**src/rtl/hybrid_pkg.sv**
```systemverilog
// Shared types for the decode-to-execute skid stage: default payload widths,
// the skid FSM state encoding and the packed payload layout.
package hybrid_pkg;
  localparam int DATA_W = 32;
  localparam int REG_AW = 5;
  localparam int CTRL_W = 8;

  typedef enum logic [1:0] {
    EMPTY = 2'd0,
    BUSY  = 2'd1,
    FULL  = 2'd2
  } skid_state_t;

  // Field order matches the flat payload vector built in decode_exec_skid.
  typedef struct packed {
    logic [DATA_W-1:0] extimm;
    logic [DATA_W-1:0] rd1;
    logic [DATA_W-1:0] rd2;
    logic [REG_AW-1:0] wa3;
    logic [CTRL_W-1:0] ctrl;
  } dex_payload_t;
endpackage

```
**src/rtl/pipe_slot.sv**
```systemverilog
// Loadable payload register with load enable; async reset clears it to zero.
module pipe_slot #(
  parameter int W = 8
) (
  input  logic         clk,
  input  logic         rst_n,
  input  logic         i_load,
  input  logic [W-1:0] i_d,
  output logic [W-1:0] o_q
);
  logic [W-1:0] r_q;

  always_ff @(posedge clk or negedge rst_n) begin
    if (!rst_n)      r_q <= '0;
    else if (i_load) r_q <= i_d;
  end

  assign o_q = r_q;
endmodule

```
**src/rtl/decode_exec_skid.sv**
```systemverilog
// Decode-to-execute stage: 2-entry skid buffer (main + skid slot) whose ready and
// valid decode from state only, with sync flush and a saturating back-pressure counter.
//
//  state | meaning
//  EMPTY | no beat held; out_valid=0, in_ready=1
//  BUSY  | main slot holds the head beat
//  FULL  | main and skid both hold beats; input blocked
module decode_exec_skid #(
  parameter int DATA_W = 32,
  parameter int REG_AW = 5,
  parameter int CTRL_W = 8,
  parameter int CNT_W  = 16
) (
  input  logic              clk,
  input  logic              rst_n,
  input  logic              flush,
  input  logic              in_valid,
  output logic              in_ready,
  input  logic [DATA_W-1:0] in_extimm,
  input  logic [DATA_W-1:0] in_rd1,
  input  logic [DATA_W-1:0] in_rd2,
  input  logic [REG_AW-1:0] in_wa3,
  input  logic [CTRL_W-1:0] in_ctrl,
  output logic              out_valid,
  input  logic              out_ready,
  output logic [DATA_W-1:0] out_extimm,
  output logic [DATA_W-1:0] out_rd1,
  output logic [DATA_W-1:0] out_rd2,
  output logic [REG_AW-1:0] out_wa3,
  output logic [CTRL_W-1:0] out_ctrl,
  output logic [CNT_W-1:0]  stall_cnt
);
  import hybrid_pkg::*;

  localparam int PL_W = 3*DATA_W + REG_AW + CTRL_W;

  skid_state_t     r_state, w_state_nxt;
  logic            w_in_ready, w_out_valid;
  logic            w_in_fire, w_out_fire;
  logic            w_main_load, w_skid_load, w_main_from_skid;
  logic [PL_W-1:0] w_in_pl, w_main_d, w_main_q, w_skid_q;
  logic [CNT_W-1:0] r_stall_cnt;

  assign w_in_ready  = (r_state != FULL);
  assign w_out_valid = (r_state != EMPTY);
  assign w_in_fire   = in_valid & w_in_ready;
  assign w_out_fire  = w_out_valid & out_ready;
  assign w_in_pl     = {in_extimm, in_rd1, in_rd2, in_wa3, in_ctrl};

  always_ff @(posedge clk or negedge rst_n) begin
    if (!rst_n) r_state <= EMPTY;
    else        r_state <= w_state_nxt;
  end

  always_comb begin
    w_state_nxt      = r_state;
    w_main_load      = 1'b0;
    w_skid_load      = 1'b0;
    w_main_from_skid = 1'b0;
    case (r_state)
      EMPTY: begin
        if (w_in_fire) begin
          w_main_load = 1'b1;
          w_state_nxt = BUSY;
        end
      end
      BUSY: begin
        if (w_in_fire && w_out_fire) begin
          w_main_load = 1'b1;
        end else if (w_in_fire) begin
          w_skid_load = 1'b1;
          w_state_nxt = FULL;
        end else if (w_out_fire) begin
          w_state_nxt = EMPTY;
        end
      end
      FULL: begin
        if (w_out_fire) begin
          w_main_load      = 1'b1;
          w_main_from_skid = 1'b1;
          w_state_nxt      = BUSY;
        end
      end
      default: w_state_nxt = EMPTY;
    endcase
    // Flush wins: any beat captured this cycle is dropped; payload regs keep stale data.
    if (flush) begin
      w_state_nxt = EMPTY;
      w_main_load = 1'b0;
      w_skid_load = 1'b0;
    end
  end

  assign w_main_d = w_main_from_skid ? w_skid_q : w_in_pl;

  pipe_slot #(.W(PL_W)) u_main (
    .clk    (clk),
    .rst_n  (rst_n),
    .i_load (w_main_load),
    .i_d    (w_main_d),
    .o_q    (w_main_q)
  );

  pipe_slot #(.W(PL_W)) u_skid (
    .clk    (clk),
    .rst_n  (rst_n),
    .i_load (w_skid_load),
    .i_d    (w_in_pl),
    .o_q    (w_skid_q)
  );

  always_ff @(posedge clk or negedge rst_n) begin
    if (!rst_n)
      r_stall_cnt <= '0;
    else if (w_out_valid && !out_ready && (r_stall_cnt != {CNT_W{1'b1}}))
      r_stall_cnt <= r_stall_cnt + 1'b1;
  end

  assign in_ready  = w_in_ready;
  assign out_valid = w_out_valid;
  assign {out_extimm, out_rd1, out_rd2, out_wa3, out_ctrl} = w_main_q;
  assign stall_cnt = r_stall_cnt;
endmodule

```
**config.mk**
```make
export PLATFORM = ihp-sg13g2
export DESIGN_NAME = decode_exec_skid
export DESIGN_NICKNAME = d
export VERILOG_FILES = /design/src/rtl/hybrid_pkg.sv /design/src/rtl/pipe_slot.sv /design/src/rtl/decode_exec_skid.sv
export SDC_FILE = /design/constraint.sdc
export NUM_CORES = 1
export LEC_CHECK = 0
export BUFFER_PORTS_ARGS = -buffer_cell sg13g2_buf_2
export CORE_MARGIN = 22
export CORE_UTILIZATION = 54
export CTS_CLUSTER_SIZE = 7
export DETAILED_ROUTE_END_ITERATION = 10
export HOLD_SLACK_MARGIN = 0.03
export PLACE_DENSITY_LB_ADDON = 0.12
export SYNTH_ARGS = -nofsm -noshare
export SYNTH_HDL_FRONTEND = slang
export SYNTH_SLANG_ARGS = --single-unit
```
**constraint.sdc**
```tcl
create_clock -name clk -period 1.7 [get_ports clk]
set_clock_uncertainty 0.15 [all_clocks]
set_input_delay 0 -clock clk [delete_from_list [all_inputs] [get_ports clk]]
set_output_delay 0 -clock clk [all_outputs]
set_load 0.05 [all_outputs]
```
Yosys cells after proc, flatten, opt, wreduce, memory -nomap -nowiden --
Index checks and enable logic that the tools add are counted.
Storage, ports and cells: register bits after elaboration 236, output and inout bits 127, word-level logic and storage cells 39
Cells by class: add/subtract/negate cells 1, equal/unequal tests 8, multiplexer cells 17, bitwise gates (word level) 2, reduce and logical (&&, ||, !) cells 7
Operator list (number):
- $mux W109 | 1
- $add A16 B1 Y16 const B | 1
- $ne A16 B16 Y1 const B | 1
- $mux W2 | 6
- $ne A3 B3 Y1 const B | 3
- $mux W1 | 8
- $pmux W2 S3 | 1
- $ne A4 B4 Y1 const B | 1
- $reduce_and A4 Y1 | 1
- $logic_and A1 B1 Y1 | 3
- $pmux W1 S3 | 1
- $and A1 B1 Y1 | 2
- $eq A2 B1 Y1 const B | 1
- $eq A2 B2 Y1 const B | 1
- $logic_not A2 Y1 | 1
- $ne A2 B2 Y1 const B | 1
- $reduce_bool A2 Y1 | 1
- $logic_not A1 Y1 | 1

Logic depth before layout (Yosys ltp) --
Gate-level depths: netlist (run 1).
depth after elaboration 7, depth in mapped cells 8

Hierarchy --
Synthesis (run 1) repeated with hierarchy kept, for this count alone.
Second synthesis, totals: cells, all modules 686, area total of the unflattened synthesis 19165.5 µm²
By module, submodules not included:
- pipe_slot | instances 2, cells an instance 230, area an instance 7682.2 µm²
- decode_exec_skid | instances 1, cells an instance 226, area an instance 3801.2 µm²

Worst setup path before layout (run 1) --
OpenSTA, ideal clock, no wires.
path kind flip-flop to flip-flop, start point register r_state[0], end point register u_main.r_q[65], in the netlist u_main.o_q[65], library setup time 0.123 ns, data arrival time 1.254 ns, required time 1.427 ns, slack 0.173 ns, cell stages (with the launch flop) 8, path buffers 3, period minus slack after synthesis 1.527 ns, cells stage by stage dfrbpq_1 nand2b_1 or2_1 buf_2 buf_4 buf_2 mux2_1 mux2_1
On the way: cells in the longest elaborated chain, start to end 6, elaborated cells on any way between the ends 15, classes of those cells eq/ne (3); mux (7); bitwise (2); reduce/logical (3)
Ends and longest elaborated chain:
- start, declared | RTL line decode_exec_skid.sv:37 | skid_state_t r_state, w_state_nxt;
- start signal, assigned | RTL line decode_exec_skid.sv:52 | else r_state <= w_state_nxt;
- $ne A2 B2 Y1 (*) | RTL line decode_exec_skid.sv:44 | assign w_in_ready = (r_state != FULL);
- net in_ready | RTL line decode_exec_skid.sv:18 | output logic in_ready,
- $and A1 B1 Y1 (*) | RTL line decode_exec_skid.sv:46 | assign w_in_fire = in_valid & w_in_ready;
- $logic_and A1 B1 Y1 | RTL line decode_exec_skid.sv:68 | if (w_in_fire && w_out_fire) begin
- $mux W1 | RTL line decode_exec_skid.sv:68
- $pmux W1 S3 (*) | RTL line decode_exec_skid.sv:60 | case (r_state)
- $mux W1 (*) | RTL line decode_exec_skid.sv:87 | if (flush) begin
- end signal, assigned | RTL line pipe_slot.sv:15 | else if (i_load) r_q <= i_d;
- end, declared | RTL line pipe_slot.sv:11 | logic [W-1:0] r_q;
The timed path passes the listed nets; every way through them passes the cells marked *. A chain may end at the register's enable or synchronous reset.

Final worst setup path (run 1) --
start point register r_state[1], end point register u_skid.r_q[98], in the netlist u_skid.o_q[98]
On the way: cells in the longest elaborated chain, start to end 6, elaborated cells on any way between the ends 10, classes of those cells eq/ne (2); mux (4); bitwise (2); reduce/logical (2)
Ends and longest elaborated chain (RTL line):
- $ne A2 B2 Y1 / $reduce_bool A2 Y1 (equally long branches) | decode_exec_skid.sv:44, decode_exec_skid.sv:45
- $and A1 B1 Y1, on equally long branches | decode_exec_skid.sv:46, decode_exec_skid.sv:47
- $mux W1 / $logic_and A1 B1 Y1 (equally long branches) | decode_exec_skid.sv:70, decode_exec_skid.sv:68
- $mux W1 | decode_exec_skid.sv:68
- $mux W1 (*) | decode_exec_skid.sv:60
- $mux W1 (*) | decode_exec_skid.sv:87
- end signal, assigned | pipe_slot.sv:15
- end, declared | pipe_slot.sv:11
Every way passes the cells marked *; elsewhere a longest branch is shown, timed or not.

==> results of run 1 <==
[power groups by stage]
stage               sequential (mW)  combinational (mW)  clock, mW
finish                         9.71                2.97       5.53
global route                   9.81                3.13       5.77
CTS                            9.70                2.98       5.56
detailed placement             9.74                2.80          0
global placement               9.69                2.74          0
floorplan                      10.6               0.915          0
[routing by layer]
layer / vias up / track usage (%) / routed length, µm
Metal1: 3582 / - / -
Metal2: 3328 / 25.16 / 21800
Metal3: 88 / 15.18 / 17160
Metal4: 0 / 0.1358 / 518
Metal5: - / 0 / 0
[registers in the layout, summed over array words and instances, names as in the netlist]
register / flops
u_main.o_q: 109
u_skid.o_q: 109
stall_cnt: 16
r_state: 2
[kinds of logic after synthesis]
logic type | Yosys count | share of synthesized area (%)
mux | 328 | 32.12
flops | 236 | 62.40
buf+inv | 45 | 1.861
simple gates | 41 | 2.213
compound gates | 17 | 0.8615
xor+xnor | 7 | 0.5484
[worst min-delay path by stage]
| stage | to | slack (ns) | cells after the start |
|---|---|---|---|
| after floorplan | r_state[0] | -0.1 | 1 |
| after global placement | r_state[0] | -0.02 | 2 |
| after detailed placement | r_state[0] | -0.01 | 2 |
| after CTS | u_skid.o_q[51] | 0.09 | 3 |
| after global routing | u_skid.o_q[68] | 0.1 | 3 |
| final | u_skid.o_q[74] | 0.12 | 3 |
[repair_timing]
| action | CTS | global route |
|---|---|---|
| setup endpoints to repair | 0 | 0 |
| hold buffers | 114 | 0 |
| setup buffers | 0 | 0 |
| gates resized for setup | 0 | 0 |
| hold endpoints to repair | 243 | 0 |
[synthesized netlist by cell type]
master    instances  area, µm²
xnor2_1           7      101.6
nand3_1           6      54.43
a21o_1            1      12.70
buf_2             8      72.58
nor3_1            1      9.072
nor4_2            1      21.77
dfrbpq_1        236      11560
and4_1            3      43.55
nand2b_1          1      9.072
or2_1             3      27.22
buf_4             2      29.03
nand2_1           5      36.29
or3_1             1      12.70
mux2_1          328       5951
and2_1            4      36.29
nor2_1            5      36.29
buf_1            29      210.5
nand4_1           5      54.43
a21oi_1          11      99.79
inv_1             6      32.66
nor2b_1           2      18.14
a22oi_1           1      10.85
and3_1            4      50.80
o21ai_1           4      36.29
[final cells by class]
class | count | share of cell area (%)
Clock inverter | 1 | 0.02874
Timing Repair Buffer | 466 | 19.81
Multi-Input combinational cell | 393 | 26.22
Sequential cell | 236 | 45.78
Inverter | 6 | 0.1293
Clock buffer | 49 | 8.025
[metrics by stage]
stage	setup WS [ns]	util, %
2_1_floorplan	0.1729	-
3_3_place_gp	0.2249	63.70
3_5_place_dp	0.1628	63.70
4_1_cts	0.1561	75.32
5_1_grt	0.04636	75.32
6_report	0.1477	75.32
[worst max-delay path, stage by stage, from the launching register on]
cell and delay, ns:
dfrbpq_1 0.20, nor2b_1 0.13, nand2_1 0.10, nor2_1 0.09, buf_2 0.18, buf_8 0.12, buf_1 0.22, mux2_1 0.23
==> results.cfg, run 1 <==
[run_status]
outcome = completed

[logic_synthesis]
syn_inst = 674
synthDistinctLibCells = 24
avgSynthCellArea_um2 = 27.49
yosys_register_bits = 236
synth_seq_area_share_pct = 62.40
ys_warn_count = 1
syn-cell-area_um2 = 18530
syn-num-nets = 788

[final_layout]
layout_commonest_cell = mux2_1
syn_to_final_growth_pct = 36.30
nets = 1260
final_area_um2 = 25250
final_cell_count_no_fill = 1151
multi_input_area_um2 = 6623
final_cell_mix = mux2_1, buf_2, dfrbpq_1, dlygate4sd3_1, buf_1
diodes = 0
drive_gt1_share_pct = 27.63
register_area_um2 = 11560
fillCellCount = 1204

[setup_path]
worst_ep_required_time_ns = 1.72
arrival_ns = 1.58
r2r_cells = 7
crit_path_end = u_skid.o_q[98]
crit_type = register to register
r2r_start = r_state[1]
crit_path_start = r_state[1]
cp-start-kind = register
reg2reg_slack_ns = 0.15
endpoint_kind = register
worstPathMaxFanout = 8
rr_endpoint = u_skid.o_q[98]

[clocking]
cts_max_path_buffers = 3
clkSinkCount = 236
clk_latency_ns = 0.30
cts_max_level = 3
cts_root_buffer = buf_8
numCtsBuffers = 43
clk_pin_slew_ns = 0.02
cts_tree = done

[floorplanning]
io_pins = 241
fp.dieH_um = 229.2
dieArea_um2 = 52550
taps = 0
coreArea_um2 = 33530
start_util_pct = 55.26
num_rows = 48
fp.dieW_um = 229.2

[detailed_routing]
routed_wl_um = 39480
drcViolationCount = 0
first_iter_violations = 303
wl_per_cell_um = 34.30
ant_nets = 0
via_count = 6998
drtPass1Iterations = 4
via_per_inst = 6.080

[sta]
hold_slack_ns = 0.1160
maxSlewHeadroom_pct = 85.49
grt_setup_unrepaired = false
fin_crit_ns = 1.552
slew_viol_final = 0
hold_viol_final = 0
fin_crit_sh_pct = 91.31
fmax_mhz = 644.2
setup_tns_ns = 0
setup_viol = 0
drv_fanout = 0
worst_slew_pin_slew_ns = 0.3639

[placement]
gp_congestion = 0.5754
io_buffer_count = 240
dpl.hpwl_um = 29290
placed_area_um2 = 21360
dpl.cell_count = 987

[pwr]
p_sw_mw = 3.917
p_clk_share_pct = 30.4
peakVddDrop_mv = 10.05
pwr-share-comb_pct = 16.3
leakagePower_nw = 781.2
switching_share_pct = 21.52
p_int_mw = 14.29
p_total_mw = 18.20
power_density_nw_per_um2 = 720.8
seqPwrFrac_pct = 53.3

[global_route]
grt_use_total_pct = 9.835
grt_overflow = 0
grt_max_degree = 9
grt_pass1_vias = 7942
grt_pass1_wl_um = 59360
antenna_found_initial = 0

[hold_path]
hold_start = in_rd1[29]
hold_path.class = input port to register

[flow_run]
maxCapViolCount = 0
No activity file was read; power rests on OpenSTA's default activity.
==> run 2, diff against run 1 <==
--- a/config.mk
+++ b/config.mk
@@ -6,6 +6,7 @@
 export NUM_CORES = 1
 export LEC_CHECK = 0
 export BUFFER_PORTS_ARGS = -buffer_cell sg13g2_buf_2
+export CORE_ASPECT_RATIO = 0.5
 export CORE_MARGIN = 22
 export CORE_UTILIZATION = 54
 export CTS_CLUSTER_SIZE = 7
==> results.cfg, run 2 (synthesis results as in run 1) <==
[run_status]
outcome = completed

[final_layout]
drive_gt1_share_pct = 29.02
diodes = 0
fillCellCount = 1237
nets = 1253
final_cell_mix = mux2_1, buf_2, dfrbpq_1, dlygate4sd3_1, buf_1
syn_to_final_growth_pct = 36.35
layout_commonest_cell = mux2_1

[detailed_routing]
via_count = 6751
drtPass1Iterations = 4
wl_per_cell_um = 32.58
via_per_inst = 5.901
drcViolationCount = 0
first_iter_violations = 248
routed_wl_um = 37280
ant_nets = 0

[setup_path]
worstPathMaxFanout = 7
worst_ep_required_time_ns = 1.72
path_buf_inv = 3
r2r_cells = 7
cp-start-kind = register
cp_slowest_stage_delay_ns = 0.21
crit_cells = 7
path_cells = nand2b_1, or2_1, buf_8, buf_4, buf_1, mux2_1, mux2_1
critPathSlowestCell = dfrbpq_1
cpMostUsedCell = mux2_1
arrival_ns = 1.55
crit_family = buffers and inverters
endpoint_kind = register
crit_type = register to register

[global_route]
grt_pass1_wl_um = 57050
grt_use_total_pct = 9.073
antenna_found_initial = 0
grt_max_degree = 9
grt_pass1_vias = 7534
grt_overflow = 0

[floorplanning]
io_pins = 241
fp.dieH_um = 175.0
dieArea_um2 = 53540
coreArea_um2 = 33620
num_rows = 34
taps = 0
fp.dieW_um = 306.0
start_util_pct = 55.11

[sta]
fin_crit_ns = 1.525
worst_slack_ns = 0.1746
grt_setup_unrepaired = false
drv_fanout = 0
slew_viol_final = 0
setup_viol = 0
fmax_mhz = 655.6
hold_viol_final = 0
worst_slew_pin_slew_ns = 0.3595
maxSlewHeadroom_pct = 85.66
fin_crit_sh_pct = 89.73
setup_tns_ns = 0

[clocking]
cts_root_buffer = buf_8
cts_max_path_buffers = 3
cts_post_setup_buffers_inserted = 0
clkSinkCount = 236
clk_pin_slew_ns = 0.02
cts_max_level = 3
cts_tree = done
clk_latency_ns = 0.30
numCtsBuffers = 43

[pwr]
peakVddDrop_mv = 10.27
leakagePower_nw = 784.9
power_density_nw_per_um2 = 717.9
p_total_mw = 18.14

[flow_run]
maxCapViolCount = 0

[placement]
place_ws_ns = 0.09280
io_buffer_count = 240
gp_congestion = 0.5134
dpl.hpwl_um = 27690

[hold_path]
hold_depth = 6
hold_path.class = input port to register
[run 2: worst paths after layout]
kind / from / end / slack, ns
worst min-delay path: in_valid / u_skid.o_q[42] / 0.1
worst max register to register: r_state[0] / u_main.o_q[28] / 0.17
worst max-delay path: r_state[0] / u_main.o_q[28] / 0.17
worst min register to register: stall_cnt[6] / stall_cnt[6] / 0.15
max in group asynchronous: rst_n / u_skid.o_q[34] / 0.62
min in group asynchronous: rst_n / u_skid.o_q[58] / 0.21
[run 2: through the flow]
stage / area, µm² / cells / util (%) / hold slack [ns]
after floorplan: 18530 / 674 / - / -0.09722
after global placement: 21350 / 978 / 63.51 / -0.004424
after detailed placement: 21370 / 980 / 63.55 / 0.004142
after CTS: 25260 / 1144 / 75.14 / 0.08070
after global routing: 25260 / 1144 / 75.14 / 0.08649
final: 25260 / 1144 / 75.14 / 0.09641
[run 2: what timing repair did]
item,in CTS,in global routing
setup endpoints to repair,0,3
hold buffers,114,0
gates resized for setup,0,1
endpoints found under the hold margin,251,0
[run 2: cell type report]
type / instances / area [µm²] / share of cell area (%)
Clock inverter: 1 / 7.258 / 0.02873
Multi-Input combinational cell: 393 / 6623 / 26.21
Sequential cell: 236 / 11560 / 45.76
Clock buffer: 49 / 2027 / 8.022
Inverter: 6 / 32.66 / 0.1293
Timing Repair Buffer: 459 / 5013 / 19.84
[run 2: tightest hold or removal path, stage by stage]
cell	delay [ns]
buf_2	0.07
nor2b_1	0.09
nand2_1	0.06
nor2_1	0.06
buf_8	0.10
mux2_1	0.09
[run 2: routing by layer]
metal   vias up  track usage (%)  wire (µm)
Metal1     3560                -          -
Metal2     3140            25.31      22980
Metal3       51            12.35      13960
Metal4        0          0.09665        336
Metal5        -                0          0
[run 2: where the power goes]
group | internal, mW | switching [mW]
logic | 1.30 | 1.61
registers | 9.20 | 0.498
clock network | 3.79 | 1.74
total | 14.3 | 3.85
